### src/rtl/instruction_fetch_if.sv
// Instruction-fetch bundle: RAM read port B plus the decode-side handshake.
// master = fetch stage, slave = RAM/decode environment.
interface instruction_fetch_if #(
    parameter int ADDR_W = 10,
    parameter int DEPTH  = 4
);
    localparam int CNT_W = $clog2(DEPTH) + 1;

    logic              enb;
    logic [ADDR_W-1:0] addrb;
    logic [15:0]       dob;
    logic              redirect_valid;
    logic [ADDR_W-1:0] redirect_addr;
    logic              inst_valid;
    logic              inst_ready;
    logic [7:0]        inst_op;
    logic [7:0]        inst_regnum;
    logic [15:0]       inst_address_num;
    logic [ADDR_W-1:0] inst_pc;
    logic [CNT_W-1:0]  fifo_count;

    modport master (
        output enb, addrb,
        input  dob,
        input  redirect_valid, redirect_addr,
        output inst_valid,
        input  inst_ready,
        output inst_op, inst_regnum, inst_address_num, inst_pc,
        output fifo_count
    );

    modport slave (
        input  enb, addrb,
        output dob,
        output redirect_valid, redirect_addr,
        input  inst_valid,
        output inst_ready,
        input  inst_op, inst_regnum, inst_address_num, inst_pc,
        input  fifo_count
    );
endinterface

### src/rtl/instruction_fetch.sv
// Prefetch stage: pairs 16-bit RAM words into {op,regnum,address_num}
// instructions and queues them for decode; redirect flushes everything.
module instruction_fetch #(
    parameter int                ADDR_W   = 10,
    parameter int                DEPTH    = 4,
    parameter logic [ADDR_W-1:0] RESET_PC = '0
) (
    input logic                 clkb,
    input logic                 rst,
    instruction_fetch_if.master fetch
);
    localparam int PTR_W = $clog2(DEPTH);
    localparam int CNT_W = PTR_W + 1;

    typedef struct packed {
        logic [ADDR_W-1:0] pc;
        logic [7:0]        op;
        logic [7:0]        regnum;
        logic [15:0]       num;
    } entry_t;

    entry_t            r_fifo [DEPTH];
    logic [PTR_W-1:0]  r_head;
    logic [PTR_W-1:0]  r_tail;
    logic [CNT_W-1:0]  r_count;
    logic [ADDR_W-1:0] r_fetch_pc;
    logic              r_half;
    logic              r_resp_pending;
    logic              r_resp_half;
    logic [ADDR_W-1:0] r_resp_pc;
    logic [7:0]        r_w0_op;
    logic [7:0]        r_w0_regnum;
    logic [ADDR_W-1:0] r_w0_pc;

    logic              w_valid;
    logic              w_pop;
    logic              w_push;
    logic              w_redirect;
    logic              w_enb;
    logic              w_w1_resp;
    logic [CNT_W-1:0]  w_occ;
    entry_t            w_head;
    entry_t            w_new;

    always_comb begin
        w_valid    = (r_count != '0);
        w_pop      = w_valid & fetch.inst_ready;
        w_redirect = fetch.redirect_valid;
        w_w1_resp  = r_resp_pending & r_resp_half;
        w_push     = w_w1_resp & ~w_redirect;
        // Slot reserved by an issued word0 counts until its pair is pushed.
        w_occ = r_count - CNT_W'(w_pop) + CNT_W'(w_w1_resp);
        w_enb = rst & ~w_redirect
              & (r_half | (w_occ < CNT_W'(DEPTH)));
        w_head = r_fifo[r_head];
        w_new  = '{pc: r_w0_pc, op: r_w0_op,
                   regnum: r_w0_regnum, num: fetch.dob};
    end

    assign fetch.enb              = w_enb;
    assign fetch.addrb            = w_enb ? r_fetch_pc : '0;
    assign fetch.inst_valid       = w_valid;
    assign fetch.inst_op          = w_valid ? w_head.op : '0;
    assign fetch.inst_regnum      = w_valid ? w_head.regnum : '0;
    assign fetch.inst_address_num = w_valid ? w_head.num : '0;
    assign fetch.inst_pc          = w_valid ? w_head.pc : '0;
    assign fetch.fifo_count       = r_count;

    always_ff @(posedge clkb) begin
        if (!rst) begin
            r_fetch_pc     <= RESET_PC;
            r_half         <= 1'b0;
            r_resp_pending <= 1'b0;
            r_resp_half    <= 1'b0;
            r_resp_pc      <= '0;
            r_w0_op        <= '0;
            r_w0_regnum    <= '0;
            r_w0_pc        <= '0;
            r_head         <= '0;
            r_tail         <= '0;
            r_count        <= '0;
        end else begin
            // w_enb is 0 during a redirect, so this also kills its response.
            r_resp_pending <= w_enb;
            r_resp_half    <= r_half;
            r_resp_pc      <= r_fetch_pc;
            if (w_redirect) begin
                r_fetch_pc <= fetch.redirect_addr;
                r_half     <= 1'b0;
                r_head     <= '0;
                r_tail     <= '0;
                r_count    <= '0;
            end else begin
                if (w_enb) begin
                    r_fetch_pc <= r_fetch_pc + ADDR_W'(1);
                    r_half     <= ~r_half;
                end
                if (r_resp_pending && !r_resp_half) begin
                    r_w0_op     <= fetch.dob[15:8];
                    r_w0_regnum <= fetch.dob[7:0];
                    r_w0_pc     <= r_resp_pc;
                end
                if (w_push) r_tail <= r_tail + PTR_W'(1);
                if (w_pop) r_head <= r_head + PTR_W'(1);
                r_count <= r_count + CNT_W'(w_push) - CNT_W'(w_pop);
            end
        end
    end

    always_ff @(posedge clkb) begin
        if (w_push) r_fifo[r_tail] <= w_new;
    end
endmodule

### src/flat_wrapper.sv
// flat-port wrapper written by rule: the top's interface ports become plain ports
module instruction_fetch_flat 
#(
    parameter int                ADDR_W   = 10,
    parameter int                DEPTH    = 4,
    parameter logic [ADDR_W-1:0] RESET_PC = '0
)
  (clkb, rst, fetch_enb, fetch_addrb, fetch_dob, fetch_redirect_valid, fetch_redirect_addr, fetch_inst_valid, fetch_inst_ready, fetch_inst_op, fetch_inst_regnum, fetch_inst_address_num, fetch_inst_pc, fetch_fifo_count);
  instruction_fetch_if #(.ADDR_W(ADDR_W), .DEPTH(DEPTH)) fetch_i ();
  input logic clkb;
  input logic rst;
  output wire logic [$bits(fetch_i.enb)-1:0] fetch_enb;
  output wire logic [$bits(fetch_i.addrb)-1:0] fetch_addrb;
  input wire logic [$bits(fetch_i.dob)-1:0] fetch_dob;
  input wire logic [$bits(fetch_i.redirect_valid)-1:0] fetch_redirect_valid;
  input wire logic [$bits(fetch_i.redirect_addr)-1:0] fetch_redirect_addr;
  output wire logic [$bits(fetch_i.inst_valid)-1:0] fetch_inst_valid;
  input wire logic [$bits(fetch_i.inst_ready)-1:0] fetch_inst_ready;
  output wire logic [$bits(fetch_i.inst_op)-1:0] fetch_inst_op;
  output wire logic [$bits(fetch_i.inst_regnum)-1:0] fetch_inst_regnum;
  output wire logic [$bits(fetch_i.inst_address_num)-1:0] fetch_inst_address_num;
  output wire logic [$bits(fetch_i.inst_pc)-1:0] fetch_inst_pc;
  output wire logic [$bits(fetch_i.fifo_count)-1:0] fetch_fifo_count;
  assign fetch_enb = fetch_i.enb;
  assign fetch_addrb = fetch_i.addrb;
  assign fetch_i.dob = fetch_dob;
  assign fetch_i.redirect_valid = fetch_redirect_valid;
  assign fetch_i.redirect_addr = fetch_redirect_addr;
  assign fetch_inst_valid = fetch_i.inst_valid;
  assign fetch_i.inst_ready = fetch_inst_ready;
  assign fetch_inst_op = fetch_i.inst_op;
  assign fetch_inst_regnum = fetch_i.inst_regnum;
  assign fetch_inst_address_num = fetch_i.inst_address_num;
  assign fetch_inst_pc = fetch_i.inst_pc;
  assign fetch_fifo_count = fetch_i.fifo_count;
  instruction_fetch #(.ADDR_W(ADDR_W), .DEPTH(DEPTH), .RESET_PC(RESET_PC)) u_core (.clkb(clkb), .rst(rst), .fetch(fetch_i));
endmodule
### config.mk
export PLATFORM = asap7
export DESIGN_NAME = instruction_fetch_flat
export DESIGN_NICKNAME = d
export VERILOG_FILES = /design/src/rtl/instruction_fetch_if.sv /design/src/rtl/instruction_fetch.sv /design/src/flat_wrapper.sv
export SDC_FILE = /design/constraint.sdc
export NUM_CORES = 1
export LEC_CHECK = 0
export BUFFER_PORTS_ARGS = -buffer_cell BUFx4_ASAP7_75t_R
export CORE_AREA = 2 2 18.5 18.7
export CORNER = BC
export CTS_BUF_LIST = BUFx2_ASAP7_75t_R BUFx4_ASAP7_75t_R BUFx8_ASAP7_75t_R
export CTS_CLUSTER_SIZE = 28
export DETAILED_ROUTE_END_ITERATION = 7
export DIE_AREA = 0 0 20.5 20.7
export HOLD_SLACK_MARGIN = 10.0
export PLACE_DENSITY = 0.76
export SLEW_MARGIN = 20
export SYNTH_ARGS = -nofsm -noshare
export SYNTH_HDL_FRONTEND = slang
export SYNTH_SLANG_ARGS = --single-unit
### constraint.sdc
# times in ps, capacitances in fF
create_clock -name clkb -period 210 [get_ports clkb]
set_clock_uncertainty 10 [all_clocks]
set_input_delay 10.5 -clock clkb [delete_from_list [all_inputs] [get_ports clkb]]
set_output_delay 10.5 -clock clkb [all_outputs]
set_load 1 [all_outputs]
Word level (Yosys, flattened, before mapping)
Memories as Yosys holds them, arrays and structs flattened. A register that Yosys moved wholly into a read port is not among the register bits.
Index checks and enable logic that the tools add are counted.
- add/sub/neg operators: 7
- order comparisons: 1
- bitwise operators: 9
- muxes and demuxes: 11
- reduce and logical (&&, ||, !) cells: 6
- operators by type and width (cell ; number):
    two-way mux 10 bit ; 4
    two-way mux 16 bit ; 1
    two-way mux 8 bit ; 2
    adder 10 x 1 -> 10 bit (second input constant) ; 1
    adder 3 x 1 -> 3 bit ; 2
    subtractor 3 x 1 -> 3 bit ; 2
    AND 1 bit ; 5
    adder 2 x 1 -> 2 bit (second input constant) ; 2
    two-way mux 2 bit ; 2
    less-than comparator 3 bit (second input constant) ; 1
    NOT 1 bit ; 3
    nonzero test 3 bit ; 1
    two-way mux 1 bit ; 2
    AND reduction 2 bit ; 1
    nonzero test 2 bit ; 1
    OR reduction 2 bit ; 1
    logical AND 1 bit ; 1
    logical NOT 1 bit ; 1
    OR 1 bit ; 1
- memories: 1
- register bits: 56
- bits in writable memories: 168
- bits of input ports: 30
- output and inout bits: 57
- memories (memory ; depth ; bits a word ; rd ports ; clocked after memory_dff ; write ports ; line ; RTL):
    u_core.r_fifo ; 4 ; 42 ; 1 ; 1 ; 1 ; instruction_fetch.sv:22 ; entry_t r_fifo [DEPTH];

Depth between registers and ports, before layout
Gate-level depths: netlist of the first run.
- depth after elaboration: 9
- gate-level depth with buffers: 8

Worst setup path before layout of the first run
No wires, ideal clock.
- path type: register to register
- start: reg u_core.r_count[1] (netlist: u_core.fetch.fifo_count[1])
- end: reg u_core.r_count[2] (netlist: u_core.fetch.fifo_count[2])
- cell stages (with the launch flop): 9
- period minus slack after synthesis: 217.2 ps
- path slack: -7.2 ps
- library setup time: 15.0 ps
- data required time: 185.0 ps
- path buffers: 1
- arrival: 192.2 ps
- cell sequence: DFFHQNx1 -> BUFx4f -> NAND3x2 -> NAND2x1 -> XNOR2x2 -> AND2x2 -> FAx1 -> XNOR2x2 -> AND2x2
- word-level cells in the longest chain between the ends: 3
- RTL lines (what ; line ; RTL):
    start: declaration ; instruction_fetch.sv:25 ; logic [CNT_W-1:0] r_count;
    start signal: assignment ; instruction_fetch.sv:105 ; r_count <= r_count + CNT_W'(w_push) - CNT_W'(w_pop);
    branches (longest 2 deep; another with adder 3 x 1 -> 3 bit) ; - ;
    subtractor 3 x 1 -> 3 bit * ; instruction_fetch.sv:105 ;
Mark *: on every way between the ends.
A chain may end at the register's enable or synchronous reset.

==> flow_summary.yaml, run 1 <==
detailed_routing:
  drcViolationCount: 0
  drt_iter0_markers: 325
  final_antenna_net_count: 0
  finalWirelength_um: 3240
  vias: 11000
  routedWlPerCell_um: 2.11
  drt-pass1-iter-count: 4
  viasPerCell: 7.21
cells_and_area:
  multi_input_area_um2: 72.0
  register_area_um2: 66.0
  utilization: 0.683
  fillers: 1315
  antenna_cells: 0
  fin_nets: 1423
  drive_gt1_frac: 0.527
  fin_cells: 1531
  area_delta_synth_final_pct: 23.3
clock_network:
  cts_root_buf: "BUFx4"
  cts_tree: "built"
  cts_buffer_depth: 3
  cts_inserted_buffers: 26
  cts.reportedPaths.clkPinSlew_ps: 12
  insertion_delay_ps: 74
  htree_num_levels: 1
  cts_sinks: 226
timing:
  rsz0062_at_grt: "true"
  holdWs_ps: 12.3
  slew_headroom: 0.757
  period_share: 1.25
  fin_crit_ps: 262
  hold_viol: 0
  setup_ws_ps: -51.8
  max_freq_mhz: 3820
  setup_viol: 56
  maxSlewViolCount: 0
  worstMarginPinSlew_ps: 77.8
power:
  switchingPower_uw: 828
  pwr-share-comb: 0.124
  sw_frac_of_total: 0.224
  p_leak_uw: 0.145
  power_density_nw_per_um2: 20000
  pwr-share-clk: 0.367
  ir_drop_mv: 9.40
  internal-power_uw: 2860
  sequentialPowerShare: 0.509
placement:
  gp_congestion: 0.544
  placed_cells: 1307
  port_buffers: 86
  dp_hpwl_um: 1890
global_route:
  grt_use_m2: 0.213
  grt_usage: 0.0907
  m3_usage: 0.188
  grt_pass1_wl_um: 5130
  m4_usage: 0.0214
  grt_overflow: 0
  first_global_vias: 10100
  grt_max_degree: 53
  top_usage_layer: "M2"
die:
  core_area_um2: 270
  dieArea_um2: 424
  row_count: 61
  fp.dieW_um: 20.5
  ioPinCount: 87
  start_util: 0.554
  die_h_um: 20.7
logic_synthesis:
  synth.avg_cell_area_um2: 0.131
  synthFlopType: "DFFHQNx1"
  yosysWarnings: 1
  synth_top_area_frac: 0.440
  netlist_instances: 1144
  ys_seq_area_frac: 0.440
  yosysTopAreaCell: "DFFHQNx1"
  synth_cell_type_count: 33
  yosys_register_bits: 226
  yosys-top-cells-count: "DFFHQNx1, NAND2x1, OA21x2"
  syn_area_um2: 150
  synthTopCellsByArea: "DFFHQNx1, NAND2x1, OA21x2, OA211x2, AOI21x1"
  synth_nets: 1175
  ys_async_sr_fraction: 0
  synth.most_common_cell: "DFFHQNx1"
worst_setup_path:
  crit_path_end_kind: "output pin"
  worstPathArrival_ps: 241
  cp_max_fo: 16
  crit_required_ps: 190
  path_class: "flip-flop to output pin"
  r2r_start: "u_core.fetch.fifo_count[0]"
  cp-start-kind: "flip-flop"
run_status:
  violations: "negative setup slack"
  outcome: "finished, violations left"
worst_hold_path:
  hp-start: "fetch_dob[5]"
  min_path_type: "input port to flip-flop"
run:
  maxCapViolCount: 0
-- power groups by stage --
stage / registers [uW] / logic, uW / clock network [uW]
after floorplan: 1920 / 307 / 0
after global placement: 1930 / 361 / 0
after detailed placement: 1930 / 365 / 0
after CTS: 1880 / 449 / 1360
after global routing: 1880 / 476 / 1410
final: 1880 / 456 / 1350
-- layout by cell type, fill, tap and decap left out, drive strengths merged --
cell / n
NAND3: 1
DFFHQN: 226
FA: 1
NOR3: 2
XOR2: 1
OA31: 1
AND3: 34
NAND2: 201
OA21: 170
AOI21: 50
AO221: 2
XNOR2: 5
OR3: 28
AO31: 1
AND2: 56
AND4: 2
OA211: 118
OR4: 2
AOI221: 1
AO21: 1
INV: 121
NOR2: 5
AOI211: 1
AND5: 1
OR5: 1
AO32: 7
BUF: 352
OR2: 18
-- worst max-delay path: stages (launching register included) --
cell and delay [ps]:
DFFHQNx3 54, BUFx12f 19, BUFx12f 19, NAND2x1 6
OA211x2 25, OA21x2 18, BUFx4 18
-- per-layer routing --
layer  vias to the layer above  share of wire  wire length (um)
M7                           -              0                 0
M6                           0              0                 0
M5                           0          0.028                90
M4                          98           0.11               352
M3                         627           0.49              1590
M2                        6004           0.37              1200
M1                        4304              -                 -
-- flip-flops by register name (all words and copies together), names as in the netlist, named ones only --
signal / cells
u_core.fetch.fifo_count: 3
u_core.r_w0_regnum: 8
u_core.r_w0_pc: 10
u_core.r_fifo: 168
u_core.r_resp_pc: 10
u_core.r_resp_half: 1
u_core.r_tail: 2
u_core.r_resp_pending: 1
u_core.r_fetch_pc: 10
u_core.r_head: 2
u_core.r_w0_op: 8
u_core.r_half: 1
-- logic make-up after synthesis --
family / share of synthesized area
flops: 0.440
buf+inv: 0.0835
compound gates: 0.260
fa+ha+maj: 0.00136
xor+xnor: 0.00643
simple gates: 0.209
-- area by class of cell --
class	instances	area share
repair buffers	308	0.168
clock buffers	44	0.0356
well taps	122	0.0193
multi-input cells	710	0.390
flip-flops and latches	226	0.357
inverters	120	0.0286
clock inverters	1	0.000474
-- repair_timing --
item / in CTS / in global routing
gates cloned: 8 / 1
endpoints found under the setup margin: 60 / 62
setup buffers: 10 / 5
hold buffers: 157 / 2
gates resized for setup: 90 / 29
hold endpoints to repair: 160 / 2
pin swaps: 24 / 17
-- through the flow --
stage	setup TNS [ps]	setup slack (ps)	instance area, um2	power, uW
after global routing	-2975	-59.5	185	3770
after floorplan	-1.25	-1.25	150	2220
after CTS	-2613	-54.5	183	3690
after detailed placement	-12.5	-2.60	160	2290
after global placement	-3.61	-0.938	160	2290
final	-2586	-51.8	185	3690
-- worst paths after layout --
kind	slack (ps)	endpoint	cells after the start
hold reg to reg	28	u_core.r_fifo[0][22]	1
setup reg to reg	-13	u_core.fetch.fifo_count[2]	9
hold / removal	12	u_core.r_fifo[1][5]	7
setup / recovery	-52	fetch_inst_op[3]	6
Note: power is estimated with default switching activity, not from simulation.
==> run 2, diff against run 1 <==
--- a/config.mk
+++ b/config.mk
@@ -6,12 +6,12 @@
 export NUM_CORES = 1
 export LEC_CHECK = 0
 export BUFFER_PORTS_ARGS = -buffer_cell BUFx4_ASAP7_75t_R
-export CORE_AREA = 2 2 18.5 18.7
+export CORE_AREA = 2 2 21 16.5
 export CORNER = BC
 export CTS_BUF_LIST = BUFx2_ASAP7_75t_R BUFx4_ASAP7_75t_R BUFx8_ASAP7_75t_R
 export CTS_CLUSTER_SIZE = 28
 export DETAILED_ROUTE_END_ITERATION = 7
-export DIE_AREA = 0 0 20.5 20.7
+export DIE_AREA = 0 0 23 18.5
 export HOLD_SLACK_MARGIN = 10.0
 export PLACE_DENSITY = 0.76
 export SLEW_MARGIN = 20
==> run 2 against run 1 <==
The flow still finishes with violations (negative setup slack). Global-route usage up 0.23 points. Sequential cell count unchanged. Core utilization about the same. Non-clock buffer count up 12. Setup slack worse by 0.84 ps. Maximum frequency down 0.32%. Critical path depth unchanged. Combinational power up 2%. Wire length up 4.6%. Die area up 0.27%. Final area about the same. First-iteration DRC count down 5.5%.
==> flow_summary.yaml, run 2 (synthesis results as in run 1) <==
worst_setup_path:
  cp-start-kind: "flip-flop"
  crit_path_end_kind: "output pin"
  cp_max_fo: 6
  rrSetupSlack_ps: -27
  path_class: "flip-flop to output pin"
  ff2ff_path_depth: 10
  r2r_start: "u_core.fetch.fifo_count[2]"
  rr_endpoint: "u_core.fetch.fifo_count[2]"
  crit_required_ps: 190
  worstPathArrival_ps: 242
power:
  p_leak_uw: 0.147
  finalPower_uw: 3490
  ir_drop_mv: 5.34
  power_density_nw_per_um2: 18900
placement:
  dp_hpwl_um: 1950
  post-place-ws_ps: -3.98
  port_buffers: 86
  gp_congestion: 0.538
run_status:
  outcome: "finished, violations left"
  violations: "negative setup slack"
die:
  row_count: 53
  dieArea_um2: 426
  core_area_um2: 270
  ioPinCount: 87
  die_h_um: 18.5
  start_util: 0.553
  fp.dieW_um: 23
worst_hold_path:
  hp-start: "fetch_dob[15]"
  timing.hold.worst_endpoint: "u_core.r_fifo[0][15]"
  worstHoldPathCells: 7
  min_path_type: "input port to flip-flop"
global_route:
  grt_overflow: 0
  first_global_vias: 9975
  grt_usage: 0.0931
  grt_pass1_wl_um: 5220
  grt_max_degree: 53
clock_network:
  htree_num_levels: 1
  cts_sinks: 226
  cts_tree: "built"
  cts_buffer_depth: 3
  insertion_delay_ps: 71
  cts_inserted_buffers: 25
  cts.reportedPaths.clkPinSlew_ps: 13
  cts_root_buf: "BUFx4"
detailed_routing:
  drt_iter0_markers: 307
  final_antenna_net_count: 0
  routedWlPerCell_um: 2.23
  dr_wl_m4_um: 373
  m3WireLength_um: 1540
  vias: 11100
  drt-pass1-iter-count: 4
  viasPerCell: 7.33
  finalWirelength_um: 3390
  drcViolationCount: 0
  routedLengthm2_um: 1370
timing:
  fin_crit_ps: 263
  maxSlewViolCount: 0
  period_share: 1.25
  setup_ws_ps: -52.7
  rsz0062_at_grt: "true"
  max_freq_mhz: 3810
  setup_viol: 58
  hold_viol: 0
  slew_headroom: 0.714
  worstMarginPinSlew_ps: 91.6
cells_and_area:
  antenna_cells: 0
  utilization: 0.682
  final_cell_mix: "DFFHQNx1, NAND2x1, OA21x2"
  fin_nets: 1434
  final_common_cell: "DFFHQNx1"
  drive_gt1_frac: 0.529
  area_delta_synth_final_pct: 23.3
  top_register: "u_core.r_fifo"
  largest_register_ffs: 168
run:
  maxCapViolCount: 0
## run 2: changes by cell type in the layout (fill, tap and decap cells not counted), moves of 2 or more
cell / delta
NAND2x1: -2
NAND2x2: +2
BUFx4: -3
BUFx6f: +6
BUFx16f: +2
BUFx3: +9
BUFx8: -9
## run 2: how the worst max path moves through the flow
| stage | start | endpoint | slack (ps) | cells past startpoint |
|---|---|---|---|---|
| after detailed placement | u_core.fetch.fifo_count[0] | u_core.r_fetch_pc[1] | -4 | 6 |
| after global placement | u_core.fetch.fifo_count[0] | u_core.r_fetch_pc[1] | -1 | 6 |
| after global routing | u_core.fetch.fifo_count[0] | fetch_addrb[3] | -61 | 6 |
| final | u_core.fetch.fifo_count[0] | fetch_addrb[3] | -53 | 6 |
| after floorplan | u_core.fetch.fifo_count[1] | u_core.fetch.fifo_count[2] | -1 | 8 |
| after CTS | u_core.fetch.fifo_count[0] | fetch_addrb[2] | -52 | 6 |
## run 2: routing by layer
| layer | GRT usage | part of all wire | vias to the layer above |
|---|---|---|---|
| M1 | - | - | 4320 |
| M2 | 0.234 | 0.40 | 6027 |
| M3 | 0.177 | 0.46 | 699 |
| M4 | 0.0234 | 0.11 | 98 |
| M5 | 0.0183 | 0.030 | 0 |
| M6 | 0 | 0 | 0 |
| M7 | 0 | 0 | - |
## run 2: final cells by class
cell class | instances | area [um2]
fill | 1316 | 85.9
tap | 106 | 3.09
inverter | 120 | 5.25
clock inverter | 1 | 0.0583
multi-input combinational | 710 | 72.1
sequential | 226 | 66.0
clock buffer | 37 | 5.13
timing repair buffer | 320 | 32.9
## run 2: what timing repair did
item | CTS | global route
setup buffers | 11 | 11
hold endpoints to repair | 127 | 0
resized for setup | 94 | 42
cloned | 15 | 2
hold buffers | 157 | 0
endpoints found under the setup margin | 61 | 64
pin swaps | 26 | 32
## run 2: metrics by stage
stage	setup TNS [ps]	hold slack, ps	area, um2	cells
final	-2611	15.4	185	1520
after global routing	-3102	11.6	185	1520
after CTS	-2626	12.1	182	1512
after detailed placement	-33.2	26.2	160	1292
after global placement	-3.71	26.2	160	1292
after floorplan	-1.25	6.07	150	1144
## run 2: report_power, final
| group | switching, uW | internal (uW) |
|---|---|---|
| Clock | 547 | 596 |
| Combinational | 153 | 310 |
| Sequential | 104 | 1780 |
## run 2: critical path, cell delays in order (launching register included)
cell      delay (ps)
DFFHQNx2          46
BUFx3             18
OA31x2            18
AO221x1           30
OA21x2            27
AND2x2            20
BUFx6f            12
